--- config.mk ---
export PLATFORM = ihp-sg13g2
export DESIGN_NAME = seg7_scan_driver
export DESIGN_NICKNAME = d
export VERILOG_FILES = /design/src/rtl/seg7_pkg.sv /design/src/rtl/seg7_nibble_dec.sv /design/src/rtl/seg7_scan_driver.sv
export SDC_FILE = /design/constraint.sdc
export NUM_CORES = 1
export LEC_CHECK = 0
export BUFFER_PORTS_ARGS = -buffer_cell sg13g2_buf_2
export CORE_MARGIN = 20
export CORE_UTILIZATION = 60
export DETAILED_ROUTE_END_ITERATION = 8
export PLACE_DENSITY_LB_ADDON = 0.2
export SYNTH_ARGS = -nofsm -noshare
export SYNTH_HDL_FRONTEND = slang
export SYNTH_HIERARCHICAL = 1
export SYNTH_SLANG_ARGS = --single-unit
--- constraint.sdc ---
create_clock -name clk -period 3.6 [get_ports clk]
set_input_delay 0.72 -clock clk [delete_from_list [all_inputs] [get_ports clk]]
set_output_delay 0.72 -clock clk [all_outputs]
set_load 0.05 [all_outputs]
--- src/rtl/seg7_pkg.sv ---
// seg7_pkg: 7-segment patterns (a..g, 1 = lit), scan states and the nibble encoder
package seg7_pkg;
    localparam logic [6:0] SEG_0     = 7'h3F;
    localparam logic [6:0] SEG_1     = 7'h06;
    localparam logic [6:0] SEG_2     = 7'h5B;
    localparam logic [6:0] SEG_3     = 7'h4F;
    localparam logic [6:0] SEG_4     = 7'h66;
    localparam logic [6:0] SEG_5     = 7'h6D;
    localparam logic [6:0] SEG_6     = 7'h7D;
    localparam logic [6:0] SEG_7     = 7'h07;
    localparam logic [6:0] SEG_8     = 7'h7F;
    localparam logic [6:0] SEG_9     = 7'h67;
    localparam logic [6:0] SEG_DASH  = 7'h40;
    localparam logic [6:0] SEG_BLANK = 7'h00;

    typedef enum logic [1:0] {OFF, GUARD, SHOW} scan_state_t;

    function automatic logic [6:0] seg7_encode(input logic [3:0] nib);
        case (nib)
            4'd0:    return SEG_0;
            4'd1:    return SEG_1;
            4'd2:    return SEG_2;
            4'd3:    return SEG_3;
            4'd4:    return SEG_4;
            4'd5:    return SEG_5;
            4'd6:    return SEG_6;
            4'd7:    return SEG_7;
            4'd8:    return SEG_8;
            4'd9:    return SEG_9;
            default: return SEG_DASH;
        endcase
    endfunction
endpackage

--- src/rtl/seg7_nibble_dec.sv ---
// seg7_nibble_dec: combinational nibble to active-high a..g pattern, non-BCD shown as a dash
module seg7_nibble_dec
    import seg7_pkg::*;
(
    input  logic [3:0] nib,
    output logic [6:0] seg
);
    assign seg = seg7_encode(nib);
endmodule

--- src/rtl/seg7_scan_driver.sv ---
// seg7_scan_driver: time-multiplexed N-digit BCD to 7-segment driver with inter-digit blanking guard
// Define SEG7_LZB_EN to enable leading-zero blanking.
module seg7_scan_driver
    import seg7_pkg::*;
#(
    parameter int NUM_DIGITS   = 4,
    parameter int PRESCALE     = 50000,
    parameter int BLANK_CYCLES = 8,
    parameter int SEG_ACT_LOW  = 1,
    parameter int AN_ACT_LOW   = 1
)(
    input  logic                    clk,
    input  logic                    rst,
    input  logic                    en,
    input  logic                    load,
    input  logic [4*NUM_DIGITS-1:0] bcd_in,
    output logic [6:0]              seg_o,
    output logic [NUM_DIGITS-1:0]   an_o,
    output logic                    frame_start
);
    localparam int IW = NUM_DIGITS > 1 ? $clog2(NUM_DIGITS) : 1;
    localparam int CW = $clog2((PRESCALE > BLANK_CYCLES ? PRESCALE : BLANK_CYCLES) + 1);
    localparam logic [CW-1:0] P_LAST = CW'(PRESCALE - 1);
    localparam logic [CW-1:0] G_LAST = CW'(BLANK_CYCLES > 0 ? BLANK_CYCLES - 1 : 0);
    localparam logic [IW-1:0] D_LAST = IW'(NUM_DIGITS - 1);
    localparam logic [NUM_DIGITS-1:0] AN_ONE = NUM_DIGITS'(1);
    localparam logic [6:0] SEG_INV = SEG_ACT_LOW != 0 ? 7'h7F : 7'h00;
    localparam logic [NUM_DIGITS-1:0] AN_INV = AN_ACT_LOW != 0 ? {NUM_DIGITS{1'b1}} : '0;
    localparam scan_state_t ENTRY = BLANK_CYCLES > 0 ? GUARD : SHOW;

    scan_state_t             state, n_state;
    logic [IW-1:0]           digit_idx, n_idx;
    logic [CW-1:0]           pre_cnt, n_cnt;
    logic [4*NUM_DIGITS-1:0] shadow, disp, n_shadow, n_disp;
    logic [3:0]              nib;
    logic [6:0]              pat, n_seg;
    logic [NUM_DIGITS-1:0]   n_an;
    logic                    wrap, lz;

    assign n_shadow = load ? bcd_in : shadow;
    assign wrap     = state == SHOW && pre_cnt == P_LAST && digit_idx == D_LAST;
    // disp only changes on frame boundaries (or while dark), so a frame never mixes two values
    assign n_disp   = (wrap || state == OFF) ? n_shadow : disp;

    always_comb begin
        n_state = state;
        n_idx   = digit_idx;
        n_cnt   = pre_cnt + 1'b1;
        if (!en) begin
            n_state = OFF;
            n_idx   = '0;
            n_cnt   = '0;
        end else if (state == OFF) begin
            n_state = ENTRY;
            n_idx   = '0;
            n_cnt   = '0;
        end else if (state == GUARD && pre_cnt == G_LAST) begin
            n_state = SHOW;
            n_cnt   = '0;
        end else if (state == SHOW && pre_cnt == P_LAST) begin
            n_state = ENTRY;
            n_cnt   = '0;
            n_idx   = digit_idx == D_LAST ? '0 : digit_idx + 1'b1;
        end
    end

    assign nib = 4'(n_disp >> {n_idx, 2'b00});

`ifdef SEG7_LZB_EN
    // a digit is a leading zero when it and every nibble above it are zero
    assign lz = n_idx != '0 && (n_disp >> {n_idx, 2'b00}) == '0;
`else
    assign lz = 1'b0;
`endif

    seg7_nibble_dec u_dec (
        .nib (nib),
        .seg (pat)
    );

    assign n_seg = (n_state == OFF || lz) ? SEG_BLANK : pat;
    assign n_an  = n_state == SHOW ? AN_ONE << n_idx : '0;

    // outputs are registered from next-state values so they stay aligned with the FSM
    always_ff @(posedge clk or posedge rst) begin
        if (rst) begin
            state       <= OFF;
            digit_idx   <= '0;
            pre_cnt     <= '0;
            shadow      <= '0;
            disp        <= '0;
            seg_o       <= SEG_INV;
            an_o        <= AN_INV;
            frame_start <= 1'b0;
        end else begin
            state       <= n_state;
            digit_idx   <= n_idx;
            pre_cnt     <= n_cnt;
            shadow      <= n_shadow;
            disp        <= n_disp;
            seg_o       <= n_seg ^ SEG_INV;
            an_o        <= n_an ^ AN_INV;
            frame_start <= n_state == SHOW && n_idx == '0 && n_cnt == '0;
        end
    end
endmodule

After elaboration in Yosys (flattened, before gate mapping) --
Memory sizes are Yosys's and may differ from the RTL's. Index checks and enable logic that the tools add are counted.
Storage, ports and cells: register bits 64, bits in read-only memories 112, bits of input ports 20, output and inout port bits 12, word-level logic and storage cells 48, memories kept 1
Memory list:
- (no name shown) | words 16, width 7, rd ports 1, clocked after memory_dff 0, wr ports 0, line seg7_pkg.sv:19 | case (nib)
Operators by class: add/subtract/negate cells 2, eq/ne operators 6, shift operators 2, muxes and demuxes 17, bitwise logic cells 2, reduce and logical (&&, ||, !) cells 10
Operator list (number):
- 2-to-1 mux 16 bit | 6
- 2-to-1 mux 2 bit | 9
- adder 16 x 1 -> 16 bit, second input constant | 1
- equality test 16 bit, second input constant | 1
- equality test 16 x 3 -> 1 bit, second input constant | 1
- logical NOT 16 bit | 1
- >> shifter 16 x 4 -> 4 bit | 1
- 2-to-1 mux 7 bit | 1
- NOT 7 bit | 1
- equality test 2 bit, second input constant | 3
- logical NOT 2 bit | 3
- logical AND 1 bit | 5
- 2-to-1 mux 4 bit | 1
- NOT 4 bit | 1
- << shifter 1 x 2 -> 4 bit, first input constant | 1
- adder 2 x 1 -> 2 bit, second input constant | 1
- equality test 2 x 1 -> 1 bit, second input constant | 1
- logical OR 1 bit | 1

Logic depth before layout (Yosys ltp) --
Gate-level depths: netlist (run 1). An unclocked memory read counts as a cell.
depth in word-level cells 10, gate-level depth with buffers 15, gate-level depth less buffers 11

Hierarchy --
The synthesis (run 1) kept the hierarchy.
Modules (own cells, without submodules):
- seg7_scan_driver | instances 1, cells each 304, area each 5720.6 sq um
- seg7_nibble_dec | instances 1, cells each 24, area each 268.5 sq um

Least setup slack after synthesis (run 1) --
OpenSTA, ideal clock, no wires.
path kind input port to flip-flop, start in load, end reg seg_o[0], arrival time 2093 ps, required time 3483 ps, setup slack 1390 ps, stages 11, buffers on the path 4, path through buf_1 -> buf_1 -> mux2_1 -> inv_1 -> mux4_1 -> a22oi_1 -> buf_8 -> or2_1 -> buf_4 -> a221oi_1 -> and2_1
On the way: longest elaborated chain between the ends 6
Ends and longest elaborated chain:
- from (decl) | line seg7_scan_driver.sv:15 | input logic load,
- 2-to-1 mux 16 bit | line seg7_scan_driver.sv:40 | assign n_shadow = load ? bcd_in : shadow;
- net n_shadow[5] | line seg7_scan_driver.sv:34 | logic [4*NUM_DIGITS-1:0] shadow, disp, n_shadow, n_disp;
- 2-to-1 mux 16 bit | line seg7_scan_driver.sv:43 | assign n_disp = (wrap || state == OFF) ? n_shadow : disp;
- >> shifter 16 x 4 -> 4 bit | line seg7_scan_driver.sv:67 | assign nib = 4'(n_disp >> {n_idx, 2'b00});
- net nib[1] | line seg7_scan_driver.sv:35 | logic [3:0] nib;
- memory read (16 x 7 bit)
- net pat[0] | line seg7_scan_driver.sv:36 | logic [6:0] pat, n_seg;
- 2-to-1 mux 7 bit | line seg7_scan_driver.sv:81 | assign n_seg = (n_state == OFF || lz) ? SEG_BLANK : pat;
- NOT 7 bit (no line)
- to (signal assigned) | line seg7_scan_driver.sv:101 | seg_o <= n_seg ^ SEG_INV;
- to (decl) | line seg7_scan_driver.sv:17 | output logic [6:0] seg_o,
The timed path passes the listed nets, and every way through them passes these cells.

Final worst setup path (run 1) --
start reg pre_cnt[0], end reg seg_o[3]
On the way: longest elaborated chain between the ends 10
Ends and longest elaborated chain:
- from (decl) | line seg7_scan_driver.sv:33 | logic [CW-1:0] pre_cnt, n_cnt;
- from (signal assigned) | line seg7_scan_driver.sv:98 | pre_cnt <= n_cnt;
- equality test 16 bit | line seg7_scan_driver.sv:41, seg7_scan_driver.sv:60
- logical AND 1 bit | line seg7_scan_driver.sv:41, seg7_scan_driver.sv:60
- 2-to-1 mux 2 bit | line seg7_scan_driver.sv:60 | end else if (state == SHOW && pre_cnt == P_LAST) begin
- 2-to-1 mux 2 bit | line seg7_scan_driver.sv:57 | end else if (state == GUARD && pre_cnt == G_LAST) begin
- 2-to-1 mux 2 bit | line seg7_scan_driver.sv:53 | end else if (state == OFF) begin
- 2-to-1 mux 2 bit | line seg7_scan_driver.sv:49 | if (!en) begin
- >> shifter 16 x 4 -> 4 bit (*) | line seg7_scan_driver.sv:67
- net nib[1] | line seg7_scan_driver.sv:35
- memory read (16 x 7 bit) (*)
- net pat[3] | line seg7_scan_driver.sv:36
- 2-to-1 mux 7 bit (*) | line seg7_scan_driver.sv:81
- NOT 7 bit (no line) (*)
Mark *: on every way through the listed nets, which the timed path passes. The rest lies on a longest branch.

==> out/qor.yml, run 1 <==
core_area_um2: 9390
cts_tree: "built"
num_vias: 2442
clk_pin_slew_ns: 0.03
gr-total-overflow: 0
syn_to_final_growth_pct: 9.51
place_hpwl_um: 7040
final.period_utilization_pct: 65.8
netlist_area_um2: 5990
cts_resized: 0
cp.depth: 11
crit_chain: "and4_1 > nand2_2 > nor4_2 > nor2_1 > buf_1 > mux4_1 > a22oi_1 > or2_1 > nand2b_1 > o21ai_1 > and2_1"
fin_nets: 401
cts_setup_buffers: 0
dominantRegCellSynth: "dfrbpq_1"
drv_fanout: 1
cts.sinks: 64
first_global_vias: 2451
synth_most_common_cell: "dfrbpq_1"
cp.required_ns: 3.82
routed_via_density: 6.44
violations: "max-fanout violations"
drv_cap: 0
clockRootBuffer: "buf_4"
ys_seq_elements: 64
hold_start: "disp[4]"
cts.path.max_buffers: 2
gp_congestion: 0.485
die_w_um: 140
grt_pass1_wl_um: 15200
critical_path_buf_inv_count: 1
cp_slowest_stage_delay_ns: 0.30
yosys.cell_types.count: 32
setup_viol: 0
worst_pin_slew_ns: 0.379
firstDrtPassIters: 4
cp_max_fo: 8
p_leak_nw: 214
min_path_cells: 2
synth_cells: 328
wirelength_metal2_um: 5180
slew_viol_final: 0
ir_worst_vdd_v: 0.00180
drtAntennaViolNets: 0
tns_ns: 0
critPathTopFamily: "simple AND/OR/NAND/NOR gates"
synth_top_area_share_pct: 52.4
min_period_ns: 2.37
clock_latency_ns: 0.33
numCtsBuffers: 17
rr_worst_depth: 11
yosys-top-cells-area: "dfrbpq_1 (52%), mux2_1 (7.3%), nor2_1 (4.6%)"
grt_max_degree: 17
synth_fp_nets: 348
rsz0062_at_grt: "false"
drive_gt1_share_pct: 14.5
startpoint: "pre_cnt[0]"
hold_viol: 0
antenna_found_initial: 0
slew_headroom_pct: 84.9
utilization_pct: 69.9
grt_util_all_layers_pct: 7.00
totalWireLength_um: 9560
std_cell_rows: 25
cp-start-kind: "register"
slowest_stage: "a22oi_1"
taps: 0
fp.dieH_um: 140
hold_ws_ns: 0.297
drc_errors: 0
pin_count: 32
avgSynthCellArea_um2: 18.3
diodes: 0
synth_top_area_cell: "dfrbpq_1"
hold_path.class: "reg2reg"
skew_ns: 0.00695
initial_core_util_pct: 63.8
outcome: "finished with violations"
crit_path_end_kind: "register"
reg2reg_from: "pre_cnt[0]"
synth-seq-area-share_pct: 52.4
synth_warnings: 4
portBuffers: 31
path_class: "reg2reg"
synth_common_cells: "dfrbpq_1 (64), nor2_1 (38), inv_1 (33)"
drt_iter0_drc: 135
wl_metal4_um: 389
max_freq_mhz: 422
critPathArrivalTime_ns: 2.59
cts_max_level: 4
routedWlPerCell_um: 25.2
dieArea_um2: 19600
cts.hold.buffers_added: 0
dr_wl_metal3_um: 4000
p_per_area_nw_per_um2: 257
## final timing paths
kind / endpoint / slack (ns)
worst min-delay path: disp[4] / 0.30
worst max-delay path: seg_o[3] / 1.23
min in group asynchronous: shadow[12] / 0.68
max in group asynchronous: shadow[2] / 2.20
worst min register to register: disp[4] / 0.30
worst max register to register: seg_o[3] / 1.23
## routing by layer
metal	share of wire, %	GRT usage, %	vias up
Metal1	-	-	1268
Metal2	54	18.3	1114
Metal3	42	10.7	60
Metal4	4.1	0	0
Metal5	0	0	-
## area by class of cell
class / instances / area [µm²]
Timing Repair Buffer: 52 / 434
Fill cell: 438 / 2830
Sequential cell: 64 / 3140
Clock buffer: 17 / 392
Inverter: 33 / 180
Multi-Input combinational cell: 213 / 2420
## flip-flops by register name, summed over array words and instances (netlist names)
register,count
an_o,4
digit_idx,2
disp,16
frame_start,1
pre_cnt,16
seg_o,7
shadow,16
state,2
## worst reg2reg max path, delay by kind of cell, from the launching register on
| family | cells | stage delay (ns) |
|---|---|---|
| AOI/OAI and AO/OA | 2 | 0.35 |
| buffers and inverters | 1 | 0.22 |
| DFF | 1 | 0.24 |
| muxes | 1 | 0.16 |
| and+or+nand+nor | 7 | 1.30 |
## cells by family (layout without fill, tap and decap cells)
logic type / Yosys count / count (layout) / share of synthesized area, %
muxes: 28 / 28 / 9.51
AOI/OAI and AO/OA: 40 / 40 / 7.05
and+or+nand+nor: 126 / 126 / 19.2
xor gates and xnor gates: 19 / 19 / 4.60
DFF: 64 / 64 / 52.4
buffers and inverters: 51 / 102 / 7.27
## power breakdown
part	switching, mW	internal (mW)	total (mW)
Sequential	0.0117	1.01	1.02
Combinational	0.0767	0.0571	0.134
Clock	0.192	0.334	0.526
Total	0.280	1.40	1.68
## stage by stage
step	power, mW	area (µm²)	worst slack, ns	std cells
2_1_floorplan	1.13	5990	1.39	328
3_3_place_gp	1.16	6170	1.20	362
3_5_place_dp	1.16	6170	1.12	362
4_1_cts	1.70	6560	1.21	379
5_1_grt	1.74	6560	1.03	379
6_report	1.68	6560	1.23	379
## cell usage in the layout (no fill, tap or decap), drive strengths merged
cell type | Yosys | routed
a21oi | 16 | 16
nand4 | 8 | 8
and4 | 1 | 1
xor2 | 9 | 9
buf | 18 | 69
nand3b | 3 | 3
nand2b | 2 | 2
xnor2 | 10 | 10
or4 | 4 | 4
a22oi | 7 | 7
nor2b | 2 | 2
o21ai | 6 | 6
nor3 | 11 | 11
nor4 | 9 | 9
or2 | 5 | 5
mux2 | 25 | 25
nand2 | 22 | 22
and2 | 11 | 11
inv | 33 | 33
a21o | 7 | 7
a221oi | 4 | 4
mux4 | 3 | 3
nand3 | 9 | 9
or3 | 1 | 1
dfrbpq | 64 | 64
nor2 | 38 | 38
Power figures use the tool's default switching activity.
==> run 2, diff against run 1 <==
--- a/config.mk
+++ b/config.mk
@@ -5,9 +5,10 @@
 export SDC_FILE = /design/constraint.sdc
 export NUM_CORES = 1
 export LEC_CHECK = 0
+export ABC_AREA = 1
 export BUFFER_PORTS_ARGS = -buffer_cell sg13g2_buf_2
 export CORE_MARGIN = 20
-export CORE_UTILIZATION = 60
+export CORE_UTILIZATION = 58
 export DETAILED_ROUTE_END_ITERATION = 8
 export PLACE_DENSITY_LB_ADDON = 0.2
 export SYNTH_ARGS = -nofsm -noshare
==> constraint.sdc (replaced) <==
create_clock -name clk -period 2.2 [get_ports clk]
set_input_delay 0.44 -clock clk [delete_from_list [all_inputs] [get_ports clk]]
set_output_delay 0.44 -clock clk [all_outputs]
set_load 0.05 [all_outputs]
==> run 2 against run 1 <==
  * The run still ends with max-fanout violations unresolved
  * Critical endpoint unchanged
  * Die area is 4.6% lower
  * Design area is 4.9% lower
  * Non-clock buffer count stayed put
  * Global-route usage is 0.44 points lower
  * First-iteration DRC count is 7.4% lower
  * Critical path depth is 5 higher
  * Clock skew is 0.0026 ns lower
==> out/qor.yml, run 2 <==
slew_headroom_pct: 89.6  # +4.8 points
p_per_area_nw_per_um2: 443  # +73%
num_vias: 2096  # -14%
grt_use_metal3_pct: 10.9  # +0.21 points
wl_metal4_um: 149  # -62%
outcome: "finished with violations"
power_frac_clock_pct: 30.5  # -0.8 points
synth_comb_area_leader: "simple AND/OR/NAND/NOR gates"
cp.required_ns: 2.41  # -1.41 ns
reg2reg_from: "pre_cnt[0]"
dr_wl_metal3_um: 3850  # -3.7%
numCtsBuffers: 17  # unchanged
min_to: "pre_cnt[0]"
swShare_pct: 16.3  # -0.38 points
setup_viol: 0  # unchanged
clk_pin_slew_ns: 0.03  # about the same
fp.dieH_um: 137  # -2.3%
p_total_mw: 2.76  # +64%
min_period_ns: 2.00  # -0.365 ns
critPathArrivalTime_ns: 2.22  # -0.37 ns
clockRootBuffer: "buf_4"
cts.hold.buffers_added: 0  # unchanged
fillers: 401  # -8.4%
antenna_found_initial: 0  # unchanged
cp_max_fo: 6  # -2
hold_viol: 0  # unchanged
ys_seq_elements: 64  # unchanged
netlist_area_um2: 5420  # -9.5%
fin_nets: 398  # -0.75%
final_cells: 376  # -0.79%
routedWlPerCell_um: 21.8  # -14%
switching_power_uw: 450  # +61%
synth_fp_nets: 331  # -4.9%
utilization_pct: 71.3  # +1.4 points
diodes: 0  # unchanged
rr_worst_depth: 16  # +5
worst_pin_slew_ns: 0.260  # -0.119 ns
violations: "max-fanout violations"
hold_start: "pre_cnt[0]"
initial_core_util_pct: 61.9  # -1.9 points
die_w_um: 137  # -2.3%
grt_pass1_wl_um: 13200  # -13%
rsz0062_at_grt: "false"
drtAntennaViolNets: 0  # unchanged
hold_ws_ns: 0.289  # -0.00763 ns
drt_iter0_drc: 125  # -7.4%
synth_common_cells: "dfrbpq_1 (64), inv_1 (58), nand2_1 (47)"
crit_path_end_kind: "register"
rrSetupSlack_ns: 0.20  # -1.04 ns
max_freq_mhz: 499  # +18%
grt_util_all_layers_pct: 6.56  # -0.44 points
firstDrtPassIters: 4  # unchanged
synth_warnings: 4  # unchanged
reg_top3: "disp (16), pre_cnt (16), shadow (16)"
synthMuxAreaShare_pct: 10.7  # +1.2 points
min_path_cells: 1  # -1
yosys.cell_types.count: 23  # -28%
regArea_um2: 3140  # unchanged
synth_compound_area_share_pct: 2.94  # -4.1 points
tns_ns: 0  # unchanged
synth_top_area_share_pct: 57.9  # +5.5 points
cts_tree: "built"
taps: 0  # unchanged
synth-simple-area-share_pct: 21.5  # +2.3 points
pin_count: 32  # unchanged
drive_gt1_share_pct: 21.5  # +7.0 points
synth-xor-area-share_pct: 0.268  # -4.3 points
final.period_utilization_pct: 91.1  # +25 points
p_seq_share_pct: 61.0  # +0.2 points
syn_to_final_growth_pct: 15.1
path_class: "reg2reg"
grt.metal4_usage_pct: 0.205  # +0.20 points
grt_max_degree: 17  # unchanged
synth_top_area_cell: "dfrbpq_1"
layout_common_cells: "dfrbpq_1 (64), inv_1 (58), nand2_1 (42)"
ir_worst_vdd_v: 0.00298  # +65%
gr-total-overflow: 0  # unchanged
portBuffers: 31  # unchanged
drc_errors: 0  # unchanged
metal2_usage_pct: 15.7  # -2.6 points
slew_viol_final: 0  # unchanged
wirelength_metal2_um: 4200  # -19%
core_area_um2: 8750  # -6.8%
hold_path.class: "reg2reg"
synth_cells: 311  # -5.2%
clock_latency_ns: 0.33  # about the same
avgSynthCellArea_um2: 17.4  # -4.6%
dieArea_um2: 18700  # -4.6%
multi_input_area_um2: 1940  # -20%
final_common_cell: "dfrbpq_1"
place_hpwl_um: 6420  # -8.8%
cts.sinks: 64  # unchanged
drv_cap: 0  # unchanged
drv_fanout: 1  # unchanged
routed_via_density: 5.57  # -13%
first_global_vias: 2227  # -9.1%
cts.path.max_buffers: 2  # unchanged
std_cell_rows: 24  # -4.0%
cp-start-kind: "register"
totalWireLength_um: 8200  # -14%
cts_max_level: 4  # unchanged
dpl.cell_count: 356  # -1.7%
skew_ns: 0.00438  # -0.00258 ns
synth-seq-area-share_pct: 57.9  # +5.5 points
p_int_mw: 2.31  # +65%
gp_congestion: 0.491  # +1.2%
p_leak_nw: 198  # -7.6%
grt-busiest-layer: "Metal2"
reg2reg_to: "seg_o[3]"
startpoint: "pre_cnt[0]"
synth_most_common_cell: "dfrbpq_1"
combPwrFrac_pct: 8.5  # +0.5 points
dominantRegCellSynth: "dfrbpq_1"
yosys-top-cells-area: "dfrbpq_1 (58%), mux2_1 (11%), nand2_1 (6.3%)"
[run 2: cell types whose count changed in the layout (fill, tap and decap cells not counted), moves of 7 or more]
cell,before,now
a21o_1,7,0
a21oi_1,16,5
and2_1,11,3
inv_1,33,58
mux2_1,24,32
nand2_1,19,42
nand2_2,3,14
nand3_1,9,20
nor2_1,38,25
nor2_2,0,10
xnor2_1,10,1
xor2_1,9,0
[run 2: cell families (layout without fill, tap and decap cells)]
kind of cell	after synthesis	count (layout)
flip-flops	64	64
AND/OR/NAND/NOR	136	136
multiplexers	32	32
buffers and inverters	62	127
AO/OA/AOI/OAI	16	16
XOR/XNOR	1	1
[run 2: worst max path at each step]
| stage | to | cells after the start |
|---|---|---|
| 6_report | seg_o[3] | 16 |
| 5_1_grt | seg_o[0] | 15 |
| 4_1_cts | seg_o[3] | 16 |
| 3_5_place_dp | seg_o[3] | 16 |
| 3_3_place_gp | seg_o[3] | 17 |
| 2_1_floorplan | seg_o[3] | 12 |
[run 2: layout make-up]
cell class	count	share of cell area (%)
Multi-Input combinational cell	185	31.1
Sequential cell	64	50.3
Inverter	58	5.06
Timing Repair Buffer	52	7.27
Clock buffer	17	6.28
[run 2: critical path, cell delays in order, from the launching register on]
cell	delay, ns
dfrbpq_1	0.21
nand2_2	0.09
nor2b_2	0.12
nand2_2	0.08
nor2_2	0.10
nand4_1	0.19
nand2_2	0.11
buf_4	0.14
mux2_1	0.19
a22oi_1	0.13
nand2_2	0.14
nor2_2	0.11
nand2_1	0.07
nand2_1	0.04
nor2b_2	0.10
nand2_1	0.05
inv_1	0.03
[run 2: power by group through the flow]
stage | sequential (mW) | combinational (mW) | clock (mW)
6_report | 1.69 | 0.235 | 0.843
5_1_grt | 1.69 | 0.260 | 0.903
4_1_cts | 1.69 | 0.232 | 0.858
3_5_place_dp | 1.70 | 0.229 | 0
3_3_place_gp | 1.70 | 0.224 | 0
2_1_floorplan | 1.70 | 0.169 | 0
[run 2: timing repair]
action,4_1_cts,5_1_grt
pin swaps,0,3
resized for setup,1,9
setup buffers,0,3
setup endpoints to repair,1,7
[run 2: layer usage]
metal	part of all wire [%]	up-vias
Metal2	51	915
Metal4	1.8	0
Metal3	47	17
Metal1	-	1164
Metal5	0	-
[run 2: metrics by stage]
step	worst slack, ns	cell area (µm²)
floorplan	0.362	5420
global placement	0.195	5790
detailed placement	0.0143	5790
CTS	0.00717	6180
global route	0.0167	6240
finish	0.195	6240
==> run 3, diff against run 2 <==
==> constraint.sdc (replaced) <==
create_clock -name clk -period 2.2 [get_ports clk]
set_input_delay 0.33 -clock clk [delete_from_list [all_inputs] [get_ports clk]]
set_output_delay 0.33 -clock clk [all_outputs]
set_load 0.05 [all_outputs]
==> run 3 against run 2 <==
  * The run still ends with max-fanout violations unresolved
  * Maximum frequency shrank 2.8%
  * Core utilization shrank 0.31 points
  * Sequential power is essentially flat
  * Critical path type unchanged
==> out/qor.yml, run 3 (synthesis results as in run 2) <==
antenna_found_initial: 0  # unchanged
cts.path.max_buffers: 2  # unchanged
diodes: 0  # unchanged
final.period_utilization_pct: 93.7  # +2.6 points
worst_pin_slew_ns: 0.252  # -0.00814 ns
dpl.cell_count: 356  # unchanged
gr-total-overflow: 0  # unchanged
gp_congestion: 0.494  # +0.75%
portBuffers: 31  # unchanged
cts.hold.buffers_added: 0  # unchanged
cts_max_level: 4  # unchanged
final_cells: 375  # -0.27%
syn_to_final_growth_pct: 14.6
hold_start: "en"
crit_path_end_kind: "register"
fin_nets: 397  # -0.25%
clk_pin_slew_ns: 0.03  # about the same
routed_via_density: 5.82  # +4.4%
reg2reg_from: "pre_cnt[0]"
pin_count: 32  # unchanged
swShare_pct: 16.4  # +0.095 points
grt_util_all_layers_pct: 6.78  # +0.22 points
outcome: "finished with violations"
drv_fanout: 1  # unchanged
cp.required_ns: 2.41  # about the same
rr_worst_depth: 17  # +1
path_class: "reg2reg"
grt_pass1_wl_um: 13700  # +3.4%
totalWireLength_um: 8470  # +3.2%
dpl_worst_slack_ns: 0.0847  # +0.0704 ns
rrSetupSlack_ns: 0.14  # -0.06 ns
cts.sinks: 64  # unchanged
setup_viol: 0  # unchanged
place_hpwl_um: 6470  # +0.84%
critPathArrivalTime_ns: 2.28  # +0.06 ns
switching_power_uw: 453  # +0.63%
firstDrtPassIters: 4  # unchanged
fp.dieH_um: 137  # unchanged
grt_max_degree: 17  # unchanged
fillers: 415  # +3.5%
cp_max_fo: 8  # +2
core_area_um2: 8750  # unchanged
die_w_um: 137  # unchanged
dieArea_um2: 18700  # unchanged
clock_latency_ns: 0.33  # about the same
combPwrFrac_pct: 8.4  # about the same
hold_viol: 0  # unchanged
first_global_vias: 2284  # +2.6%
p_seq_share_pct: 61.0  # about the same
clockRootBuffer: "buf_4"
min_period_ns: 2.06  # +0.0575 ns
hold_path.class: "in2reg"
std_cell_rows: 24  # unchanged
drv_cap: 0  # unchanged
min_to: "state[1]"
initial_core_util_pct: 61.9  # unchanged
reg2reg_to: "seg_o[3]"
num_vias: 2183  # +4.2%
taps: 0  # unchanged
p_per_area_nw_per_um2: 445  # +0.48%
drtAntennaViolNets: 0  # unchanged
violations: "max-fanout violations"
slew_headroom_pct: 90.0  # +0.32 points
max_freq_mhz: 485  # -2.8%
power_frac_clock_pct: 30.6  # about the same
reg_top3: "disp (16), pre_cnt (16), shadow (16)"
numCtsBuffers: 17  # unchanged
skew_ns: 0.00408  # -0.000294 ns
cp-start-kind: "register"
slew_viol_final: 0  # unchanged
cts_tree: "built"
fin_ws_ns: 0.138  # -0.0575 ns
tns_ns: 0  # unchanged
p_int_mw: 2.31  # about the same
drc_errors: 0  # unchanged
min_path_cells: 3  # +2
routedWlPerCell_um: 22.6  # +3.5%
final_common_cell: "dfrbpq_1"
drt_iter0_drc: 115  # -8.0%
layout_common_cells: "dfrbpq_1 (64), inv_1 (58), nand2_1 (44)"
drive_gt1_share_pct: 20.8  # -0.74 points
p_leak_nw: 194  # -1.9%
ir_worst_vdd_v: 0.00793  # +170%
utilization_pct: 71.0  # -0.31 points
run 3: changes by cell type in the layout (fill, tap and decap cells not counted):
cell	before	now
buf_2	34	35
nand2_1	42	44
nand2_2	14	12
buf_4	3	1
run 3: per-layer routing:
layer	track usage, %	routed length [µm]
Metal2	17.0	4530
Metal5	0	0
Metal4	0	102
Metal3	10.9	3840
run 3: per-stage QoR:
| stage | hold WS, ns | instance area, µm² | power (mW) |
|---|---|---|---|
| floorplan | 0.259 | 5420 | 1.87 |
| global placement | 0.270 | 5790 | 1.92 |
| detailed placement | 0.282 | 5790 | 1.93 |
| CTS | 0.190 | 6180 | 2.78 |
| global route | 0.196 | 6210 | 2.85 |
| finish | 0.200 | 6210 | 2.77 |
run 3: worst max-delay path by stage:
stage                    start        to  slack (ns)  cells past startpoint
floorplan           pre_cnt[0]  seg_o[3]        0.41                     16
global placement    pre_cnt[0]  seg_o[3]        0.18                     17
detailed placement  pre_cnt[0]  seg_o[3]        0.08                     16
CTS                 pre_cnt[0]  seg_o[1]        0.05                     15
global route        pre_cnt[0]  seg_o[1]       -0.03                     15
finish              pre_cnt[0]  seg_o[3]        0.14                     17
run 3: timing repair:
action / in CTS / in global routing
endpoints found under the setup margin: 0 / 7
resized for setup: 0 / 6
setup buffers: 0 / 2
run 3: layout make-up:
cell class | count | area [µm²] | area share [%]
clock buffer | 17 | 392 | 6.31
inverter | 58 | 316 | 5.08
multi-input combinational | 185 | 1930 | 31.1
sequential | 64 | 3140 | 50.5
timing repair buffer | 51 | 434 | 6.98
run 3: worst max-delay path, stage by stage (launching register included):
cell and delay [ns]:
dfrbpq_1 0.21, nand2_2 0.09, nor2b_2 0.11, nand2_1 0.11, nor2_2 0.11, nand4_1 0.19, nand2_2 0.11, buf_2 0.17
mux2_1 0.20, a22oi_1 0.14, nand2_2 0.14, nand2_2 0.06, nand2_2 0.08, nor2_2 0.07, nor2_2 0.04, nor2b_2 0.04
nand2_1 0.05, inv_1 0.03
run 3: power groups by stage:
stage                     combinational (mW)  sequential [mW]  clock (mW)
after CTS                              0.231             1.69       0.863
after detailed placement               0.228             1.70           0
after global routing                   0.256             1.69       0.904
after floorplan                        0.169             1.70           0
final                                  0.233             1.69       0.846
after global placement                 0.224             1.70           0
